## config.mk

```make
export PLATFORM = asap7
export DESIGN_NAME = fpu_ss_core_arbiter
export DESIGN_NICKNAME = d
export VERILOG_FILES = /design/src/rtl/fpu_ss_core_arbiter.sv
export SDC_FILE = /design/constraint.sdc
export NUM_CORES = 1
export LEC_CHECK = 0
export BUFFER_PORTS_ARGS = -buffer_cell BUFx4_ASAP7_75t_R
export CORE_AREA = 1.5 1.5 26.2 26.4
export CORNER = TC
export DETAILED_ROUTE_END_ITERATION = 6
export DIE_AREA = 0 0 27.7 27.9
export RECOVER_POWER = 50
export SYNTH_ARGS = -nofsm -noshare
export SYNTH_HDL_FRONTEND = slang
export SYNTH_SLANG_ARGS = --single-unit
```

## constraint.sdc

```tcl
# times in ps, capacitances in fF
create_clock -name clk_i -period 1280 [get_ports clk_i]
set_input_delay 128 -clock clk_i [delete_from_list [all_inputs] [get_ports clk_i]]
set_output_delay 128 -clock clk_i [all_outputs]
set_load 2 [all_outputs]
```

## src/rtl/fpu_ss_core_arbiter.sv

```systemverilog
// Purpose: shares one FPU between NB_CORES cores (round-robin issue and result routing by dest core ID).
// Latency: issue and result paths are zero-cycle combinational; err_o is registered one cycle after a drop.
// Backpressure: a stalled issue locks the grant until handshake; per-core outstanding counters gate eligibility.
module fpu_ss_core_arbiter #(
    parameter int NB_CORES  = 8,
    parameter int PAYLOAD_W = 64,
    parameter int RES_W     = 64,
    parameter int MAX_OUTST = 4
) (
    input  logic                          clk_i,
    input  logic                          rst_ni,
    // core side
    input  logic [NB_CORES-1:0]           core_issue_valid_i,
    output logic [NB_CORES-1:0]           core_issue_ready_o,
    input  logic [NB_CORES*PAYLOAD_W-1:0] core_issue_payload_i,
    output logic [NB_CORES-1:0]           core_result_valid_o,
    input  logic [NB_CORES-1:0]           core_result_ready_i,
    output logic [RES_W-1:0]              core_result_o,
    // FPU side
    output logic                          fpu_issue_valid_o,
    input  logic                          fpu_issue_ready_i,
    output logic [PAYLOAD_W-1:0]          fpu_issue_payload_o,
    output logic [31:0]                   fpu_core_id_o,
    input  logic                          fpu_result_valid_i,
    output logic                          fpu_result_ready_o,
    input  logic [RES_W-1:0]              fpu_result_i,
    input  logic [31:0]                   fpu_dest_core_id_i,
    // status
    output logic                          err_o
);

    localparam int IDX_W = $clog2(NB_CORES);
    localparam int CNT_W = $clog2(MAX_OUTST + 1);
    localparam logic [CNT_W-1:0] MAX_CNT  = CNT_W'(MAX_OUTST);
    localparam logic [IDX_W-1:0] LAST_IDX = IDX_W'(NB_CORES - 1);

    typedef enum logic {
        ST_IDLE   = 1'b0,
        ST_LOCKED = 1'b1
    } state_t;

    state_t           r_state;
    logic [IDX_W-1:0] r_rr_ptr;
    logic [IDX_W-1:0] r_lock_idx;
    logic [CNT_W-1:0] r_outst [NB_CORES];
    logic             r_err;

    logic [NB_CORES-1:0] w_elig;
    logic                w_rr_found;
    logic [IDX_W-1:0]    w_rr_idx;
    logic [IDX_W-1:0]    w_gnt_idx;
    logic                w_issue_vld;
    logic                w_iss_hs;
    logic                w_dest_in_range;
    logic [IDX_W-1:0]    w_dest_idx;
    logic                w_res_ok;
    logic                w_res_hs;
    logic                w_drop;

    // (base + off) modulo NB_CORES, off is always below NB_CORES
    function automatic logic [IDX_W-1:0] f_wrap_add(input logic [IDX_W-1:0] base, input int off);
        int sum;
        sum = int'(base) + off;
        if (sum >= NB_CORES) begin
            sum = sum - NB_CORES;
        end
        return IDX_W'(sum);
    endfunction

    // a core may compete only while it still has in-flight headroom
    always_comb begin
        w_elig = '0;
        for (int c = 0; c < NB_CORES; c++) begin
            w_elig[c] = core_issue_valid_i[c] && (r_outst[c] < MAX_CNT);
        end
    end

    // round-robin search: scan downward so the closest eligible core to rr_ptr wins last
    always_comb begin
        w_rr_found = 1'b0;
        w_rr_idx   = '0;
        for (int k = NB_CORES - 1; k >= 0; k--) begin
            if (w_elig[f_wrap_add(r_rr_ptr, k)]) begin
                w_rr_found = 1'b1;
                w_rr_idx   = f_wrap_add(r_rr_ptr, k);
            end
        end
    end

    // a locked grant never depends on fpu_issue_ready_i, keeping valid/payload stable
    assign w_gnt_idx           = (r_state == ST_LOCKED) ? r_lock_idx : w_rr_idx;
    assign w_issue_vld         = (r_state == ST_LOCKED) || w_rr_found;
    assign w_iss_hs            = w_issue_vld && fpu_issue_ready_i;
    assign fpu_issue_valid_o   = w_issue_vld;
    assign fpu_issue_payload_o = core_issue_payload_i[w_gnt_idx*PAYLOAD_W +: PAYLOAD_W];
    assign fpu_core_id_o       = 32'(w_gnt_idx);

    // only the granted core sees the FPU's ready
    always_comb begin
        core_issue_ready_o = '0;
        if (w_issue_vld) begin
            core_issue_ready_o[w_gnt_idx] = fpu_issue_ready_i;
        end
    end

    // a result is routable only to an existing core that is actually waiting for one
    assign w_dest_in_range = fpu_dest_core_id_i < 32'(NB_CORES);
    assign w_dest_idx      = fpu_dest_core_id_i[IDX_W-1:0];
    assign w_res_ok        = w_dest_in_range && (r_outst[w_dest_idx] != '0);
    assign w_res_hs        = fpu_result_valid_i && w_res_ok && core_result_ready_i[w_dest_idx];
    assign w_drop          = fpu_result_valid_i && !w_res_ok;

    // unroutable results are swallowed (ready follows valid) so the FPU never stalls on them
    assign fpu_result_ready_o = w_res_ok ? core_result_ready_i[w_dest_idx] : fpu_result_valid_i;
    assign core_result_o      = fpu_result_i;
    assign err_o              = r_err;

    // one-hot result valid toward the destination core
    always_comb begin
        core_result_valid_o = '0;
        if (w_res_ok) begin
            core_result_valid_o[w_dest_idx] = fpu_result_valid_i;
        end
    end

    // issue FSM, round-robin pointer and drop flag
    always_ff @(posedge clk_i) begin
        if (!rst_ni) begin
            r_state    <= ST_IDLE;
            r_rr_ptr   <= '0;
            r_lock_idx <= '0;
            r_err      <= 1'b0;
        end else begin
            r_err <= w_drop;
            if (w_iss_hs) begin
                r_rr_ptr <= (w_gnt_idx == LAST_IDX) ? '0 : w_gnt_idx + IDX_W'(1);
            end
            case (r_state)
                ST_IDLE: begin
                    if (w_issue_vld && !fpu_issue_ready_i) begin
                        r_state    <= ST_LOCKED;
                        r_lock_idx <= w_rr_idx;
                    end
                end
                ST_LOCKED: begin
                    if (fpu_issue_ready_i) begin
                        r_state <= ST_IDLE;
                    end
                end
                default: r_state <= ST_IDLE;
            endcase
        end
    end

    // per-core outstanding counters; coincident issue and result on one core cancel out
    always_ff @(posedge clk_i) begin
        for (int c = 0; c < NB_CORES; c++) begin
            if (!rst_ni) begin
                r_outst[c] <= '0;
            end else begin
                if ((w_iss_hs && (w_gnt_idx == IDX_W'(c))) && !(w_res_hs && (w_dest_idx == IDX_W'(c)))) begin
                    r_outst[c] <= r_outst[c] + CNT_W'(1);
                end else if (!(w_iss_hs && (w_gnt_idx == IDX_W'(c))) && (w_res_hs && (w_dest_idx == IDX_W'(c)))) begin
                    r_outst[c] <= r_outst[c] - CNT_W'(1);
                end
            end
        end
    end

endmodule
```

## asap7_excerpts/config.mk

```make
# Excerpt of asap7/config.mk
# The design's config.mk overrides what is set with ?=.
export DONT_USE_CELLS          = *x1p*_ASAP7* *xp*_ASAP7*
export DONT_USE_CELLS          += SDF* ICG*
export IO_PLACER_H             ?= M4
export IO_PLACER_V             ?= M5
export MIN_ROUTING_LAYER       ?= M2
export MIN_CLK_ROUTING_LAYER   ?= M4
export MAX_ROUTING_LAYER       ?= M7
```

## asap7_excerpts/tech.lef

```lef
# Excerpt of asap7/lef/asap7_tech_1x_201209.lef
LAYER M1
  TYPE ROUTING ;
  DIRECTION VERTICAL ;
  PITCH 0.036 ;
  WIDTH 0.018 ;
END M1
LAYER M2
  TYPE ROUTING ;
  DIRECTION HORIZONTAL ;
  WIDTH 0.018 ;
  PITCH 0.045 0.036 ;
END M2
LAYER M3
  TYPE ROUTING ;
  DIRECTION VERTICAL ;
  PITCH 0.036 ;
  WIDTH 0.018 ;
END M3
LAYER M4
  TYPE ROUTING ;
  DIRECTION HORIZONTAL ;
  PITCH 0.048 ;
  WIDTH 0.024 ;
END M4
LAYER M5
  TYPE ROUTING ;
  DIRECTION VERTICAL ;
  PITCH 0.048 ;
  WIDTH 0.024 ;
END M5
LAYER M6
  TYPE ROUTING ;
  DIRECTION HORIZONTAL ;
  PITCH 0.064 ;
  WIDTH 0.032 ;
END M6
LAYER M7
  TYPE ROUTING ;
  DIRECTION VERTICAL ;
  PITCH 0.064 ;
  WIDTH 0.032 ;
  TYPE ROUTING ;
  DIRECTION VERTICAL ;
END M7
# Excerpt of asap7/lef/asap7sc7p5t_28_R_1x_220121a.lef
SITE asap7sc7p5t
  CLASS CORE ;
  SIZE 0.054 BY 0.270 ;
END asap7sc7p5t
```

## asap7_excerpts/setRC.tcl

```tcl
# Excerpt of asap7/setRC.tcl
# Resistance in kohm and capacitance in fF, per um of wire. Final timing uses extracted values instead.
set_layer_rc -layer M2 -resistance 4.62311E-02 -capacitance 1.84542E-01
set_layer_rc -layer M3 -resistance 3.63251E-02 -capacitance 1.53955E-01
set_layer_rc -layer M4 -resistance 2.03083E-02 -capacitance 1.89434E-01
set_layer_rc -layer M5 -resistance 1.93005E-02 -capacitance 1.71593E-01
set_layer_rc -layer M6 -resistance 1.18619E-02 -capacitance 1.76146E-01
set_layer_rc -layer M7 -resistance 1.25311E-02 -capacitance 1.47030E-01
set_wire_rc -signal -resistance 3.23151E-02 -capacitance 1.73323E-01
set_wire_rc -clock -resistance 5.13971E-02 -capacitance 1.44549E-01
```

## asap7_excerpts/cells.lib

```liberty
/* Excerpt of the cell library that the flow read, with its values unchanged. It holds, for a
   selection of cell families, the type with the most instances after synthesis of run 1. It also
   covers part of the worst setup path after layout of run 1. Some of that path's arcs have their
   delay table, with only the index points near the path's slews and loads. Where several tables fit
   an arc's edges, the slowest sets its delay; tables that set no delay on this path are left out.
   Further tables are examples, with their first few index points only. Units and nominal
   conditions, the same in each file, are given once. Other cells, attributes and tables are
   omitted. */
/* asap7/lib/NLDM/asap7sc7p5t_AO_RVT_TT_nldm_211120.lib.gz */
library (asap7sc7p5t_AO_RVT_TT_nldm_211120) {
  delay_model : table_lookup;
  capacitive_load_unit (1,ff);
  leakage_power_unit : "1pW";
  time_unit : "1ps";
  voltage_unit : "1V";
  nom_temperature : 25;
  nom_voltage : 0.7;
  operating_conditions (PVT_0P7V_25C) {
    process : 1;
    temperature : 25;
    voltage : 0.7;
  }
  lu_table_template (delay_template_7x7_x1) {
    variable_1 : input_net_transition;
    variable_2 : total_output_net_capacitance;
  }
  power_lut_template (power_template_7x7_x1) {
    variable_1 : input_transition_time;
    variable_2 : total_output_net_capacitance;
  }
  cell (AO21x1_ASAP7_75t_R) {
    area : 0.08748;
    leakage_power () {
      value : 121.333;
    }
    pin (Y) {
      direction : output;
      function : "(A1 * A2) + (B)";
      internal_power () {
        related_pin : "B";
        when : "(!A1 * !A2)";
        rise_power (power_template_7x7_x1) {
          index_1 ("5, 10");
          index_2 ("0.72, 1.44, 2.88");
          values ( \
            "0.101072, 0.105126, 0.108445", \
            "0.096912, 0.100737, 0.104178" \
          );
        }
      }
    }
    pin (A1) {
      direction : input;
      capacitance : 0.556025;
    }
    pin (A2) {
      direction : input;
      capacitance : 0.57002;
    }
    pin (B) {
      direction : input;
      capacitance : 0.570737;
    }
  }
  cell (AO32x1_ASAP7_75t_R) {
    area : 0.11664;
    pin (Y) {
      direction : output;
      function : "(A1 * A2 * A3) + (B1 * B2)";
      timing () {
        related_pin : "A2";
        timing_sense : positive_unate;
        timing_type : combinational;
        when : "(A1 * A3 * B1 * !B2)";
        cell_rise (delay_template_7x7_x1) {
          index_1 ("5, 10, 20");
          index_2 ("11.52, 23.04");
          values ( \
            "67.5298, 112.993", \
            "68.7768, 114.244", \
            "71.1838, 116.662" \
          );
        }
      }
    }
    pin (A1) {
      direction : input;
      capacitance : 0.502399;
    }
    pin (A2) {
      direction : input;
      capacitance : 0.416872;
    }
    pin (A3) {
      direction : input;
      capacitance : 0.465327;
    }
    pin (B1) {
      direction : input;
      capacitance : 0.443051;
    }
    pin (B2) {
      direction : input;
      capacitance : 0.401133;
    }
  }
}
/* asap7/lib/NLDM/asap7sc7p5t_INVBUF_RVT_TT_nldm_220122.lib.gz */
library (asap7sc7p5t_INVBUF_RVT_TT_nldm_211120) {
  lu_table_template (delay_template_7x7_x1) {
    variable_1 : input_net_transition;
    variable_2 : total_output_net_capacitance;
  }
  power_lut_template (power_template_7x7_x1) {
    variable_1 : input_transition_time;
    variable_2 : total_output_net_capacitance;
  }
  cell (BUFx2_ASAP7_75t_R) {
    area : 0.0729;
    leakage_power () {
      value : 136.426;
    }
    pin (Y) {
      direction : output;
      function : "A";
      internal_power () {
        related_pin : "A";
        rise_power (power_template_7x7_x1) {
          index_1 ("5, 10");
          index_2 ("1.44, 2.88, 5.76");
          values ( \
            "0.173793, 0.182104, 0.189609", \
            "0.170148, 0.177769, 0.186268" \
          );
        }
      }
    }
    pin (A) {
      direction : input;
      capacitance : 0.534279;
    }
  }
  cell (BUFx4_ASAP7_75t_R) {
    area : 0.10206;
    pin (Y) {
      direction : output;
      function : "A";
      timing () {
        related_pin : "A";
        timing_sense : positive_unate;
        timing_type : combinational;
        cell_fall (delay_template_7x7_x1) {
          index_1 ("5, 10, 20");
          index_2 ("2.88, 5.76");
          values ( \
            "26.2343, 29.8807", \
            "27.8941, 31.5193", \
            "31.4725, 35.1102" \
          );
        }
      }
    }
    pin (A) {
      direction : input;
      capacitance : 0.538751;
    }
  }
  cell (INVx4_ASAP7_75t_R) {
    area : 0.08748;
    pin (Y) {
      direction : output;
      function : "!A";
      timing () {
        related_pin : "A";
        timing_sense : negative_unate;
        timing_type : combinational;
        cell_fall (delay_template_7x7_x1) {
          index_1 ("80, 160");
          index_2 ("46.08, 92.16");
          values ( \
            "68.0923, 105.41", \
            "92.1205, 134.655" \
          );
        }
      }
    }
    pin (A) {
      direction : input;
      capacitance : 2.33645;
    }
  }
}
/* asap7/lib/NLDM/asap7sc7p5t_OA_RVT_TT_nldm_211120.lib.gz */
library (asap7sc7p5t_OA_RVT_TT_nldm_211120) {
  lu_table_template (delay_template_7x7_x1) {
    variable_1 : input_net_transition;
    variable_2 : total_output_net_capacitance;
  }
  cell (OA21x2_ASAP7_75t_R) {
    area : 0.10206;
    leakage_power () {
      value : 177.822;
    }
    pin (Y) {
      direction : output;
      function : "(A1 * B) + (A2 * B)";
      timing () {
        related_pin : "B";
        timing_sense : positive_unate;
        timing_type : combinational;
        when : "(A1 * !A2)";
        cell_fall (delay_template_7x7_x1) {
          index_1 ("5, 10, 20");
          index_2 ("1.44, 2.88, 5.76");
          values ( \
            "16.9089, 19.8966, 25.0504", \
            "18.7101, 21.695, 26.8477", \
            "22.3075, 25.2924, 30.4652" \
          );
        }
      }
    }
    pin (A1) {
      direction : input;
      capacitance : 0.554684;
    }
    pin (A2) {
      direction : input;
      capacitance : 0.584891;
    }
    pin (B) {
      direction : input;
      capacitance : 0.572654;
    }
  }
}
/* asap7/lib/NLDM/asap7sc7p5t_SEQ_RVT_TT_nldm_220123.lib */
library (asap7sc7p5t_SEQ_RVT_TT_nldm_220123) {
  lu_table_template (delay_template_7x7) {
    variable_1 : input_net_transition;
    variable_2 : total_output_net_capacitance;
  }
  cell (DFFHQNx1_ASAP7_75t_R) {
    area : 0.2916;
    pin (QN) {
      direction : output;
      function : "IQN";
      timing () {
        related_pin : "CLK";
        timing_sense : non_unate;
        timing_type : rising_edge;
        cell_fall (delay_template_7x7) {
          index_1 ("5, 10, 20, 40");
          index_2 ("11.52, 23.04, 46.08");
          values ( \
            "92.0028, 130.155, 205.035", \
            "93.7363, 131.906, 206.78", \
            "97.0178, 135.181, 210.049", \
            "102.663, 140.816, 215.688" \
          );
        }
      }
    }
    pin (CLK) {
      direction : input;
      capacitance : 0.474736;
    }
    pin (D) {
      direction : input;
      capacitance : 0.558822;
    }
    ff (IQN,IQNN) {
      clocked_on : "CLK";
      next_state : "!D";
    }
  }
}
/* asap7/lib/NLDM/asap7sc7p5t_SIMPLE_RVT_TT_nldm_211120.lib.gz */
library (asap7sc7p5t_SIMPLE_RVT_TT_nldm_211120) {
  cell (AND2x2_ASAP7_75t_R) {
    area : 0.08748;
    leakage_power () {
      value : 149.786;
    }
    pin (Y) {
      direction : output;
      function : "(A * B)";
    }
    pin (A) {
      direction : input;
      capacitance : 0.483326;
    }
    pin (B) {
      direction : input;
      capacitance : 0.526322;
    }
  }
}
```

Word level (Yosys, flattened, before mapping)
Memories as Yosys holds them, arrays and structs flattened.
Cells that the tools add are included.
{"block": "totals", "reg_bits": 8, "latch_bits": 0, "mem_bits_rw": 24, "mem_bits_ro": 0, "out_inout_bits": 179, "mem_count": 1}
{"block": "op_classes", "add_sub_neg": 32, "n_mul": 0, "n_div": 0, "order_cmp": 29, "n_eq_ne": 14, "n_shift": 1, "n_mux": 127, "bitwise_logic": 19, "reduce_logical": 71}
{"name": "r_outst", "depth": 8, "word_bits": 3, "read_ports": 9, "rd_ports_with_merged_regs": 0, "wr": 8, "line": "45", "text": "logic [CNT_W-1:0] r_outst [NB_CORES];"}
{"operator": "indexed part select 512 x 10 -> 64 bit", "n": 1}
{"operator": "two-way mux 3 bit", "n": 34}
{"operator": "two-way mux 1 bit", "n": 79}
{"operator": "logical AND 1 bit", "n": 48}
{"operator": "subtractor 3 x 1 -> 3 bit, second input constant", "n": 16}
{"operator": "less-than comparator 3 x 4 -> 1 bit, second input constant", "n": 10}
{"operator": "less-than comparator 32 x 4 -> 1 bit, second input constant", "n": 1}
{"operator": "greater-or-equal comparator 4 bit, second input constant", "n": 7}
{"operator": "adder 3 x 1 -> 3 bit, second input constant", "n": 9}
{"operator": "binary-select mux 1 bit (select 3 bit)", "n": 9}
{"operator": "equality test 3 bit, second input constant", "n": 8}
{"operator": "less-than comparator 3 bit, second input constant", "n": 8}
{"operator": "zero test 1 bit", "n": 18}
{"operator": "adder 3 x 3 -> 4 bit, second input constant", "n": 4}
{"operator": "bitwise AND 8 bit", "n": 2}
{"operator": "two-way mux 8 bit", "n": 2}
{"operator": "OR 1 bit", "n": 16}
{"operator": "equality test 3 x 2 -> 1 bit, second input constant", "n": 4}
{"operator": "adder 3 x 2 -> 4 bit, second input constant", "n": 2}
{"operator": "demux 1 bit (select 3 bit)", "n": 2}
{"operator": "equality test 3 x 1 -> 1 bit, second input constant", "n": 2}
{"operator": "greater-or-equal comparator 3 x 1 -> 1 bit, second input constant", "n": 2}
{"operator": "zero test 3 bit", "n": 2}
{"operator": "adder 3 x 1 -> 4 bit, second input constant", "n": 1}
{"operator": "6 further kinds", "n": 6}

Depth between registers and ports, before layout
Gate-level depths: netlist of run 1.
{"block": "depth", "ltp_word": 23, "ltp_mapped": 16, "mapped_depth_nobuf": 13}

Worst setup path after synthesis of run 1
No wires, ideal clock.
{"block": "synth_timing", "path_type": "input-to-output", "start": "input core_issue_valid_i[0]", "end": "output fpu_issue_payload_o[13]", "t_arrival_ps": 536.2, "slack_ps": 615.8, "stages": 13, "path_buffers": 3, "path_cell_list": "AND2x2 -> AO32x1 -> OA31x2 -> OR5x1 -> OA211x2 -> AO211x2 -> AO32x2 -> BUFx6f -> BUFx2 -> BUFx2 -> OA211x2 -> OR3x1 -> OA21x2"}
{"block": "synth_via", "elab_chain_cells": 13, "elab_cells_between_ends": 27, "classes_between": "shift: 1; mux: 25; reduce/logical: 1"}
{"item": "start, declared", "line": "13", "text": "input logic [NB_CORES-1:0] core_issue_valid_i,"}
{"item": "logical AND 1 bit (*)", "line": "74", "text": "w_elig[c] = core_issue_valid_i[c] && (r_outst[c] < MAX_CNT);"}
{"item": "binary-select mux 1 bit (select 3 bit)", "line": "83", "text": "if (w_elig[f_wrap_add(r_rr_ptr, k)]) begin"}
{"item": "two-way mux 1 bit (not written as such)", "line": "83"}
{"item": "two-way mux 3 bit (7 in a row)", "line": "83"}
{"item": "two-way mux 3 bit (*)", "line": "83"}
{"item": "two-way mux 3 bit (*)", "line": "91", "text": "assign w_gnt_idx = (r_state == ST_LOCKED) ? r_lock_idx : w_rr_idx;"}
{"item": "indexed part select 512 x 10 -> 64 bit (*)", "line": "95", "text": "assign fpu_issue_payload_o = core_issue_payload_i[w_gnt_idx*PAYLOAD_W +: PAYLOAD_W];"}
{"item": "end, declared", "line": "22", "text": "output logic [PAYLOAD_W-1:0] fpu_issue_payload_o,"}
Every way passes the cells marked *; elsewhere a longest branch is shown, timed or not. The select of a mux whose other input is x is not followed.

Final worst setup path of run 1
{"block": "layout_timing", "start": "register r_rr_ptr[0]", "end": "output fpu_issue_payload_o[61]"}
{"block": "layout_via", "elab_chain_cells": 15, "elab_cells_between_ends": 57, "classes_between": "add/sub: 15; order compare: 8; shift: 1; mux: 33"}
{"item": "start, declared", "line": "43", "text": "logic [IDX_W-1:0] r_rr_ptr;"}
{"item": "start signal, assigned", "line": "136", "text": "r_rr_ptr <= (w_gnt_idx == LAST_IDX) ? '0 : w_gnt_idx + IDX_W'(1);"}
{"item": "adder 3 x 3 -> 4 bit", "line": "63", "text": "sum = int'(base) + off;"}
{"item": "greater-or-equal comparator 4 bit or subtractor 3 x 1 -> 3 bit (tied branches)", "line": "64, 65"}
{"item": "two-way mux 3 bit", "line": "64", "text": "if (sum >= NB_CORES) begin"}
{"item": "binary-select mux 1 bit (select 3 bit)", "line": "83"}
{"item": "two-way mux 1 bit (not written as such)", "line": "83"}
{"item": "two-way mux 3 bit (7 in a row)", "line": "83"}
{"item": "two-way mux 3 bit (*)", "line": "83"}
{"item": "two-way mux 3 bit (*)", "line": "91"}
{"item": "indexed part select 512 x 10 -> 64 bit (*)", "line": "95"}
Marked as above.

Use of the excerpt's cells after synthesis of run 1
{"cell_type": "BUFx2", "n": 191, "area_um2": 13.924}
{"cell_type": "AO21x1", "n": 139, "area_um2": 12.160}
{"cell_type": "AND2x2", "n": 133, "area_um2": 11.635}
{"cell_type": "OA21x2", "n": 97, "area_um2": 9.900}
{"cell_type": "DFFHQNx1", "n": 32, "area_um2": 9.331}
{"cell_type": "AO32x1", "n": 6, "area_um2": 0.700}
{"cell_type": "types not in the excerpt (40)", "n": 651, "area_um2": 73.221}
{"cell_type": "total", "n": 1249, "area_um2": 130.870}

Slew, load and delay along the final worst setup path of run 1
Extracted parasitics: loads include the wires, and delays are computed at the effective capacitance, not at the whole load.
{"block": "layout_path_start", "path_type": "reg-to-output", "launch_clk_at_ps": 48.6}
{"cell_type": "DFFHQNx1", "arc": "CLK -> QN", "edges": "rise -> fall", "input_wire_delay_ps": 0.0, "input_slew_ps": 15.8, "output_load_fF": 26.54, "cell_delay_ps": 141.9, "out_arrival_ps": 190.5}
{"cell_type": "INVx1", "arc": "A -> Y", "edges": "fall -> rise", "input_wire_delay_ps": 4.8, "input_slew_ps": 202.4, "output_load_fF": 12.76, "cell_delay_ps": 121.5, "out_arrival_ps": 316.8}
{"cell_type": "AOI211x1", "arc": "A1 -> Y", "edges": "rise -> fall", "input_wire_delay_ps": 2.7, "input_slew_ps": 155.4, "output_load_fF": 1.71, "cell_delay_ps": 46.2, "out_arrival_ps": 365.7}
{"cell_type": "AO21x1", "arc": "B -> Y", "edges": "fall -> fall", "input_wire_delay_ps": 0.1, "input_slew_ps": 52.1, "output_load_fF": 5.07, "cell_delay_ps": 46.6, "out_arrival_ps": 412.5}
{"cell_type": "OAI21x1", "arc": "A2 -> Y", "edges": "fall -> rise", "input_wire_delay_ps": 0.5, "input_slew_ps": 42.0, "output_load_fF": 3.15, "cell_delay_ps": 29.2, "out_arrival_ps": 442.2}
{"cell_type": "AO21x1", "arc": "B -> Y", "edges": "rise -> rise", "input_wire_delay_ps": 0.3, "input_slew_ps": 61.0, "output_load_fF": 3.44, "cell_delay_ps": 36.8, "out_arrival_ps": 479.3}
{"cell_type": "AO211x2", "arc": "B -> Y", "edges": "rise -> rise", "input_wire_delay_ps": 0.2, "input_slew_ps": 35.2, "output_load_fF": 0.57, "cell_delay_ps": 30.6, "out_arrival_ps": 510.2}
{"cell_type": "AO32x1", "arc": "A2 -> Y", "edges": "rise -> rise", "input_wire_delay_ps": 0.1, "input_slew_ps": 9.5, "output_load_fF": 14.78, "cell_delay_ps": 78.3, "out_arrival_ps": 588.5}
{"cell_type": "INVx4", "arc": "A -> Y", "edges": "rise -> fall", "input_wire_delay_ps": 2.7, "input_slew_ps": 143.2, "output_load_fF": 72.94, "cell_delay_ps": 86.2, "out_arrival_ps": 677.4}
{"cell_type": "AND2x2", "arc": "B -> Y", "edges": "fall -> fall", "input_wire_delay_ps": 37.6, "input_slew_ps": 211.0, "output_load_fF": 17.30, "cell_delay_ps": 86.1, "out_arrival_ps": 801.1}
{"cell_type": "BUFx3", "arc": "A -> Y", "edges": "fall -> fall", "input_wire_delay_ps": 6.7, "input_slew_ps": 73.6, "output_load_fF": 28.57, "cell_delay_ps": 56.8, "out_arrival_ps": 864.5}
{"cell_type": "AO22x1", "arc": "B1 -> Y", "edges": "fall -> fall", "input_wire_delay_ps": 18.1, "input_slew_ps": 95.8, "output_load_fF": 0.83, "cell_delay_ps": 48.1, "out_arrival_ps": 930.7}
{"cell_type": "OR3x1", "arc": "C -> Y", "edges": "fall -> fall", "input_wire_delay_ps": 0.1, "input_slew_ps": 14.1, "output_load_fF": 0.64, "cell_delay_ps": 29.5, "out_arrival_ps": 960.3}
{"cell_type": "OA21x2", "arc": "B -> Y", "edges": "fall -> fall", "input_wire_delay_ps": 0.1, "input_slew_ps": 14.7, "output_load_fF": 0.89, "cell_delay_ps": 19.2, "out_arrival_ps": 979.6}
{"cell_type": "BUFx4", "arc": "A -> Y", "edges": "fall -> fall", "input_wire_delay_ps": 0.1, "input_slew_ps": 13.8, "output_load_fF": 2.59, "cell_delay_ps": 28.8, "out_arrival_ps": 1008.5}
{"block": "layout_path_end", "t_arrival_ps": 1008.9, "required_ps": 1152.0, "slack_ps": 143.1}

==> impl_metrics.json, run 1 <==
{
  "synth_top_cell_by_area": "BUFx2",
  "area_growth_syn_to_layout_pct": 45.6,
  "worst_hold_slack_ps": 64.6,
  "drtIter0Drc": 378,
  "ioPinCount": 807,
  "synth.most_common_cell": "BUFx2",
  "fin_crit_sh": 0.888,
  "final_antenna_net_count": 0,
  "seq_area_frac_synth": 0.0713,
  "cts_tree": "done",
  "synth_flop_cell": "DFFHQNx1",
  "initial_core_util": 0.216,
  "synthCells": 1249,
  "gp_congestion": 0.666,
  "drive_gt1_frac": 0.655,
  "worst_pin_slew_ps": 292,
  "setup_tns_ps": 0,
  "cts.hold.buffers_added": 0,
  "relSlewSlack": 0.0880,
  "root_buffer": "BUFx8",
  "clk_path_buf_depth": 2,
  "postCtsSetupBuffers": 0,
  "clkSlewWorstSetupHoldPaths_ps": 16,
  "cp.arrival_ps": 1009,
  "drt_first_pass_iters": 4,
  "grt_setup_unrepaired": "no",
  "fp-row-count": 91,
  "drt_wl_total_mm": 8.22,
  "grt_pass1_vias": 14200,
  "grt_overflow": 0,
  "fmax_mhz": 880,
  "slew_violations": 0,
  "status": "finished, final reports clean",
  "wl_per_cell_um": 4.29,
  "period_minus_slack_ps": 1137,
  "yosysWarnings": 1,
  "maxCapViolations": 0,
  "critical_path_required_ps": 1152,
  "fin_skew_ps": 2.12,
  "hold_violations": 0,
  "setup_violations": 0,
  "die_y_um": 27.9,
  "fin_nets": 2361,
  "min_from": "r_outst[2][0]",
  "crit_type": "register to output port",
  "antenna_cells": 0,
  "vias": 15900,
  "async_reset_ff_frac": 0,
  "ys_ff_latch": 32,
  "cts.htree.levels": 2,
  "cts_buffers": 5,
  "clk_latency_ps": 49,
  "die_area_um2": 773,
  "yosys.area.top_type_share": 0.106,
  "synth_cell_types": 46,
  "regArea_um2": 9.33,
  "ys_top_cells_by_count": "191 x BUFx2, 139 x AO21x1, 133 x AND2x2",
  "cts_resized": 0,
  "path_max_fanout": 97,
  "viasPerCell": 8.32,
  "multi_input_area_um2": 103,
  "cp-startpoint": "r_rr_ptr[0]",
  "synth_area_leaders": "BUFx2 11%, AO21x1 9.3%, AND2x2 8.9%",
  "r2r-start": "r_rr_ptr[0]",
  "numPortBuffers": 649,
  "core_um2": 606,
  "end_kind": "output port",
  "syn_area_per_cell_um2": 0.105,
  "cts.sinks": 32,
  "grt_start_max_net_pins": 127,
  "globalRouteTotalUtil": 0.119,
  "grt_first_pass_wirelength_mm": 10.7,
  "hpwl_mm": 6.92,
  "holdCritPathClass": "register to register",
  "die_w_um": 27.7,
  "syn_area_um2": 131,
  "critPathLaunchType": "register",
  "drc_errors": 0,
  "fill_cells": 2883
}
==> registers in the layout, indices dropped and copies added (netlist names) <==
signal / flops
r_outst: 24
r_lock_idx: 3
r_rr_ptr: 3
err_o: 1
r_state: 1
==> worst paths after layout <==
check,depth (start not counted),slack (ps),endpoint
hold reg to reg,1,65,r_outst[2][0]
setup reg to reg,13,339,r_outst[3][1]
setup / recovery,14,143,fpu_issue_payload_o[61]
hold / removal,1,65,r_outst[2][0]
==> logic make-up after synthesis <==
logic type / share of synthesized area
other: 0.000334
and+or+nand+nor: 0.314
xor gates and xnor gates: 0.0123
AOI/OAI and AO/OA: 0.464
buffers and inverters: 0.139
DFF: 0.0713
==> stage by stage <==
| stage | setup slack, ps | instance area [um2] | utilization | cells |
|---|---|---|---|---|
| 2_1_floorplan | 616 | 132 | - | 1277 |
| 3_3_place_gp | 313 | 189 | 0.311 | 1907 |
| 3_5_place_dp | 301 | 189 | 0.311 | 1907 |
| 4_1_cts | 246 | 190 | 0.314 | 1915 |
| 5_1_grt | 100 | 191 | 0.314 | 1916 |
| 6_report | 143 | 191 | 0.314 | 1916 |
==> critical path, stage by stage, from the launching register on <==
cell      delay, ps
DFFHQNx1        142
INVx1           122
AOI211x1         46
AO21x1           47
OAI21x1          29
AO21x1           37
AO211x2          31
AO32x1           78
INVx4            86
AND2x2           86
BUFx3            57
AO22x1           48
OR3x1            30
OA21x2           19
BUFx4            29
==> routing by layer <==
| layer | global-route usage | share of wire | routed length, um | up-vias |
|---|---|---|---|---|
| M7 | 0 | 0 | 0 | - |
| M6 | 0.00334 | 0.0026 | 21 | 0 |
| M5 | 0.0773 | 0.12 | 1010 | 50 |
| M4 | 0.105 | 0.20 | 1660 | 510 |
| M3 | 0.187 | 0.36 | 2930 | 1622 |
| M2 | 0.230 | 0.32 | 2600 | 8207 |
| M1 | - | - | - | 5549 |
==> placed cells by master (no fill, tap or decap), types with 6 or more instances in the layout <==
| master | n |
|---|---|
| BUFx4 | 648 |
| AO21x1 | 139 |
| AND2x2 | 133 |
| OA21x2 | 97 |
| OR3x1 | 69 |
| AO22x1 | 66 |
| OA211x2 | 65 |
| OR2x2 | 64 |
| AO222x2 | 64 |
| AND3x1 | 50 |
| INVx1 | 43 |
| NAND2x1 | 39 |
| DFFHQNx1 | 32 |
| TIELOx1 | 29 |
| NOR2x1 | 28 |
| OR4x1 | 21 |
| AND4x1 | 20 |
| OAI21x1 | 13 |
| XNOR2x2 | 9 |
| AOI21x1 | 9 |
| AOI211x1 | 8 |
| NAND3x1 | 7 |
| AO32x1 | 7 |
| OA31x2 | 7 |
| AO211x2 | 6 |
| BUFx3 | 6 |
==> final cells by class <==
type                    instances  share of cell area
well taps                     182              0.0279
repair buffers                659               0.354
clock inverters                 1            0.000383
inverters                      48              0.0116
clock buffers                   7             0.00796
multi-input cells             958               0.542
flip-flops and latches         32              0.0490
tie cells                      29             0.00666
Power of run 1 is not shown: default switching activity piles up to over one toggle a cycle in this logic, so the estimate is an artifact.
==> inputs of run 2 (changes only) <==
ABC_AREA = 1   (was not set)
==> run 2 against run 1 <==
Compared with the run above:
- design area rose by 0.68%
- synthesized cell count is 5.0% lower
- worst hold slack worse by 9.6 ps
- first-iteration DRC count fell by 24%
- register-to-register slack better by 190 ps
- clock skew increased by 0.97 ps
- fmax grew 12%
- cell count is 2.0% lower
- flip-flop and latch count unchanged
- the flow now finishes with violations (max-slew violations)
==> impl_metrics.json, run 2 <==
{
  "r2r_cells": 16,
  "largestRegisters": "r_outst: 24 flops, r_lock_idx: 3 flops, r_rr_ptr: 3 flops",
  "drc_errors": 0,
  "ys_top_cells_by_count": "149 x BUFx2, 134 x OAI21x1, 132 x AO22x1, 132 x AOI22x1, 126 x NAND2x1",
  "core_um2": 606,
  "ioPinCount": 807,
  "die_w_um": 27.7,
  "finalCoreUtilization": 0.316,
  "grt_first_pass_wirelength_mm": 10.2,
  "drive_gt1_frac": 0.437,
  "cts_buffers": 5,
  "area_growth_syn_to_layout_pct": 46.0,
  "maxCapViolations": 0,
  "fmax_mhz": 982,
  "synth_cell_types": 37,
  "wl_per_cell_um": 4.19,
  "worst_hold_slack_ps": 55.0,
  "die_y_um": 27.9,
  "clk_path_buf_depth": 2,
  "syn_area_per_cell_um2": 0.111,
  "grt_setup_unrepaired": "no",
  "cp.arrival_ps": 890,
  "timing.rr.end": "r_outst[2][1]",
  "seq_area_frac_synth": 0.0710,
  "fp-row-count": 91,
  "fin_skew_ps": 3.09,
  "relSlewSlack": -0.0129,
  "status": "finished, violations left",
  "critical_path_required_ps": 1152,
  "clk_latency_ps": 49,
  "numPortBuffers": 649,
  "vias": 14900,
  "period_minus_slack_ps": 1018,
  "reg2reg_slack_ps": 530,
  "setup_tns_ps": 0,
  "holdCritPathClass": "register to register",
  "synth_flop_cell": "DFFHQNx1",
  "synth_top_cell_by_area": "AOI22x1",
  "cts_resized": 0,
  "yosys.area.top_type_share": 0.147,
  "ys_ff_latch": 32,
  "hold_violations": 0,
  "drt_first_pass_iters": 4,
  "antenna_cells": 0,
  "largest_register_ffs": 24,
  "cts_tree": "done",
  "final_antenna_net_count": 0,
  "end_kind": "output port",
  "viasPerCell": 7.94,
  "crit_type": "register to output port",
  "grt_overflow": 0,
  "synth_area_leaders": "AOI22x1 15%, AO22x1 13%, OAI21x1 12%",
  "syn_area_um2": 131,
  "grt_start_max_net_pins": 78,
  "yosysWarnings": 1,
  "fin_crit_sh": 0.796,
  "clkSlewWorstSetupHoldPaths_ps": 16,
  "place_ws_ps": 413,
  "synthCells": 1186,
  "final_common_cell": "BUFx4",
  "drtIter0Drc": 286,
  "grt_pass1_vias": 13400,
  "critPathLaunchType": "register",
  "crit_path_end": "fpu_issue_payload_o[22]",
  "die_area_um2": 773,
  "layout_setup_ws_ps": 262,
  "cp-startpoint": "r_rr_ptr[0]",
  "globalRouteTotalUtil": 0.114,
  "cts.sinks": 32,
  "drt_wl_total_mm": 7.87,
  "cts.hold.buffers_added": 0,
  "initial_core_util": 0.217,
  "violations": "max-slew violations",
  "r2r-start": "r_rr_ptr[0]",
  "setup_violations": 0,
  "gp_congestion": 0.649,
  "worst_pin_slew_ps": 324,
  "postCtsSetupBuffers": 0,
  "cts.htree.levels": 2,
  "hpwl_mm": 6.86,
  "final_cell_mix": "649 x BUFx4, 134 x OAI21x1, 132 x AOI22x1, 132 x AO22x1, 126 x NAND2x1",
  "fin_nets": 2322,
  "synth.most_common_cell": "BUFx2",
  "root_buffer": "BUFx8",
  "slew_violations": 28,
  "largest_register": "r_outst",
  "path_max_fanout": 66,
  "async_reset_ff_frac": 0
}
-- run 2: cell count changes in the layout (fill, tap and decap cells not counted), sizes merged, moves of 55 or more --
cell	delta
NOR2	+55
AO222	-64
OAI21	+121
OR2	-59
OA211	-63
OR3	-63
NAND2	+89
AOI22	+131
OA21	-88
AO22	+66
AND2	-114
-- run 2: worst min-delay path by stage --
stage	startpoint	endpoint	cells past startpoint
after CTS	r_outst[4][1]	r_outst[4][1]	1
after global placement	r_outst[0][1]	r_outst[0][1]	1
after global routing	r_outst[4][1]	r_outst[4][1]	1
after detailed placement	r_outst[4][1]	r_outst[4][1]	1
final	r_outst[2][1]	r_outst[2][1]	1
after floorplan	r_outst[0][1]	r_outst[0][1]	1
-- run 2: metrics by stage --
stage | std cells | cell area [um2]
floorplan | 1214 | 133
CTS | 1877 | 192
finish | 1877 | 192
global placement | 1869 | 191
detailed placement | 1869 | 191
global route | 1877 | 192
-- run 2: critical path: stages (launching register included) --
cell and delay [ps]:
DFFHQNx1 60, BUFx2 93, XNOR2x2 82, AOI21x1 28, OAI21x1 16, NAND2x1 28, NAND2x1 19, AOI21x1 16
OAI21x1 14, AND2x2 23, OAI21x1 13, AOI21x1 42, NOR2x1 147, BUFx6f 80, AO22x1 50, OAI21x1 13
NAND2x1 17, BUFx4 29
-- run 2: layer usage --
layer	track usage	routed length, um
M2	0.222	2540
M3	0.181	2820
M4	0.0925	1480
M5	0.0726	984
M6	0.00605	40
M7	0	0
-- run 2: cell families after synthesis --
logic type,after synthesis,share of synthesized area
buf+inv,260,0.139
xor+xnor,19,0.0232
compound gates,555,0.517
other cells,1,0.000333
simple gates,319,0.250
flops,32,0.0710
-- run 2: area by class of cell --
| type | instances | area (um2) |
|---|---|---|
| clock inverters | 1 | 0.0729 |
| fillers | 2841 | 415 |
| multi-input cells | 893 | 103 |
| clock buffers | 7 | 1.52 |
| tie cells | 29 | 1.27 |
| well taps | 182 | 5.31 |
| inverters | 71 | 3.22 |
| flip-flops and latches | 32 | 9.33 |
| repair buffers | 662 | 67.7 |
Power of run 2 is left out for the same reason.
==> inputs of run 3 (changes only) <==
CORE_AREA = 1.5 1.5 26.3 26.5   (was 1.5 1.5 26.2 26.4)
DIE_AREA = 0 0 27.8 28   (was 0 0 27.7 27.9)
clock period = 860 ps   (was 1280 ps; I/O delays follow)
==> run 3 against run 2 <==
Compared with the run above:
- the run now ends clean
- flip-flop and latch count did not move
- clock skew is 0.57 ps lower
- clock-buffer cell count unchanged
- worst hold slack got worse by 0.47 ps
- sequential share of layout area is essentially flat
- register-to-register slack got worse by 340 ps
- global-route usage up 0.060 points
- cell count is 0.85% higher
- setup slack got worse by 220 ps
- critical path depth unchanged
- via count rose by 0.42%
- non-clock buffer count up 14
==> impl_metrics.json, run 3 (synthesis gave the netlist of run 2 again) <==
{
  "status": "finished, final reports clean",
  "crit_path_frequent_cell": "AOI21x1",
  "clkSlewWorstSetupHoldPaths_ps": 16,
  "final_cell_mix": "649 x BUFx4, 134 x OAI21x1, 132 x AOI22x1, 132 x AO22x1, 126 x NAND2x1",
  "largestRegisters": "r_outst: 24 flops, r_lock_idx: 3 flops, r_rr_ptr: 3 flops",
  "fin_crit_sh": 0.956,
  "grt_setup_unrepaired": "no",
  "drt_first_pass_iters": 4,
  "period_minus_slack_ps": 822,
  "path_cells": "BUFx6f -> XNOR2x2 -> AOI21x1 -> OR3x1 -> AND2x4 -> INVx1 -> AO21x1 -> INVx1 -> OAI21x1 -> AOI21x1 -> AOI21x1 -> NOR2x2 -> BUFx3 -> AO22x1 -> OAI21x1 -> NAND2x1 -> BUFx4",
  "cts_tree": "done",
  "final_common_cell": "BUFx4",
  "fin_skew_ps": 2.52,
  "hold_violations": 0,
  "setup_tns_ps": 0,
  "cts.htree.levels": 2,
  "gp_congestion": 0.647,
  "final_antenna_net_count": 0,
  "clk_path_buf_depth": 2,
  "relSlewSlack": 0.301,
  "holdCritPathClass": "register to register",
  "vias": 15000,
  "numPortBuffers": 649,
  "cts.sinks": 32,
  "fmax_mhz": 1220,
  "end_kind": "output port",
  "drt-m2-wl_mm": 2.59,
  "ioPinCount": 807,
  "fp-row-count": 92,
  "critical_path_required_ps": 774,
  "area_growth_syn_to_layout_pct": 47.4,
  "grt_pass1_vias": 13500,
  "cts_resized": 0,
  "routed-wl-m4_mm": 1.53,
  "reg2reg_slack_ps": 195,
  "viasPerCell": 7.91,
  "initial_core_util": 0.213,
  "drive_gt1_frac": 0.442,
  "grt_start_max_net_pins": 68,
  "die_w_um": 27.8,
  "cts_buffers": 5,
  "postCtsSetupBuffers": 0,
  "drtIter0Drc": 245,
  "drt_wl_total_mm": 7.87,
  "grt_first_pass_wirelength_mm": 10.4,
  "critPathMaxStageDelay_ps": 90,
  "maxCapViolations": 0,
  "slew_violations": 0,
  "path_max_fanout": 31,
  "largest_register": "r_outst",
  "dpl_cell_area_um2": 192,
  "drc_errors": 0,
  "cts.hold.buffers_added": 0,
  "place_ws_ps": 111,
  "cp_slowest_cell": "DFFHQNx1",
  "wl_per_cell_um": 4.16,
  "m3WireLength_mm": 2.77,
  "setup_violations": 0,
  "fin_nets": 2336,
  "worst_pin_slew_ps": 224,
  "postLayoutCellArea_um2": 194,
  "grt_overflow": 0,
  "die_area_um2": 778,
  "core_um2": 616,
  "globalRouteTotalUtil": 0.114,
  "root_buffer": "BUFx8",
  "die_y_um": 28,
  "layout_setup_ws_ps": 37.9,
  "clk_latency_ps": 48,
  "hpwl_mm": 6.92,
  "largest_register_ffs": 24,
  "finalCoreUtilization": 0.315,
  "antenna_cells": 0,
  "cp.arrival_ps": 736,
  "critPathLaunchType": "register",
  "crit_type": "register to output port"
}
-- run 3: cell types whose count changed in the layout (fill, tap and decap cells not counted), sizes merged --
cell	before	now
BUF	669	683
-- run 3: routing by layer --
metal,vias to the layer above,track usage,share of wire
M2,7827,0.228,0.33
M5,60,0.0728,0.12
M7,-,0,0
M6,4,0.00945,0.0084
M1,5231,-,-
M3,1390,0.173,0.35
M4,456,0.0975,0.19
-- run 3: cell type report --
cell class	count	area, um2
multi-input combinational	893	104
clock buffer	7	1.52
tap	184	5.37
tie	29	1.27
fill	2874	422
timing repair buffer	676	69.4
sequential	32	9.33
clock inverter	1	0.0729
inverter	71	3.22
-- run 3: metrics by stage --
stage	cells	hold slack, ps
3_5_place_dp	1885	54.7
2_1_floorplan	1214	52.8
6_report	1893	54.6
4_1_cts	1893	54.8
3_3_place_gp	1885	54.0
5_1_grt	1893	56.5
-- run 3: final timing paths --
kind | cells past startpoint | endpoint | from
min | 1 | r_outst[4][1] | r_outst[4][1]
max | 17 | fpu_issue_payload_o[45] | r_rr_ptr[0]
max reg2reg | 15 | r_outst[7][0] | r_rr_ptr[0]
min reg2reg | 1 | r_outst[4][1] | r_outst[4][1]
-- run 3: critical path: cells and delay by family (launching register included) --
family / cells / cell delay, ps
flops: 1 / 90
compound gates: 7 / 193
buf+inv: 5 / 177
simple gates: 4 / 128
xor+xnor: 1 / 69
Power of run 3 is left out for the same reason.
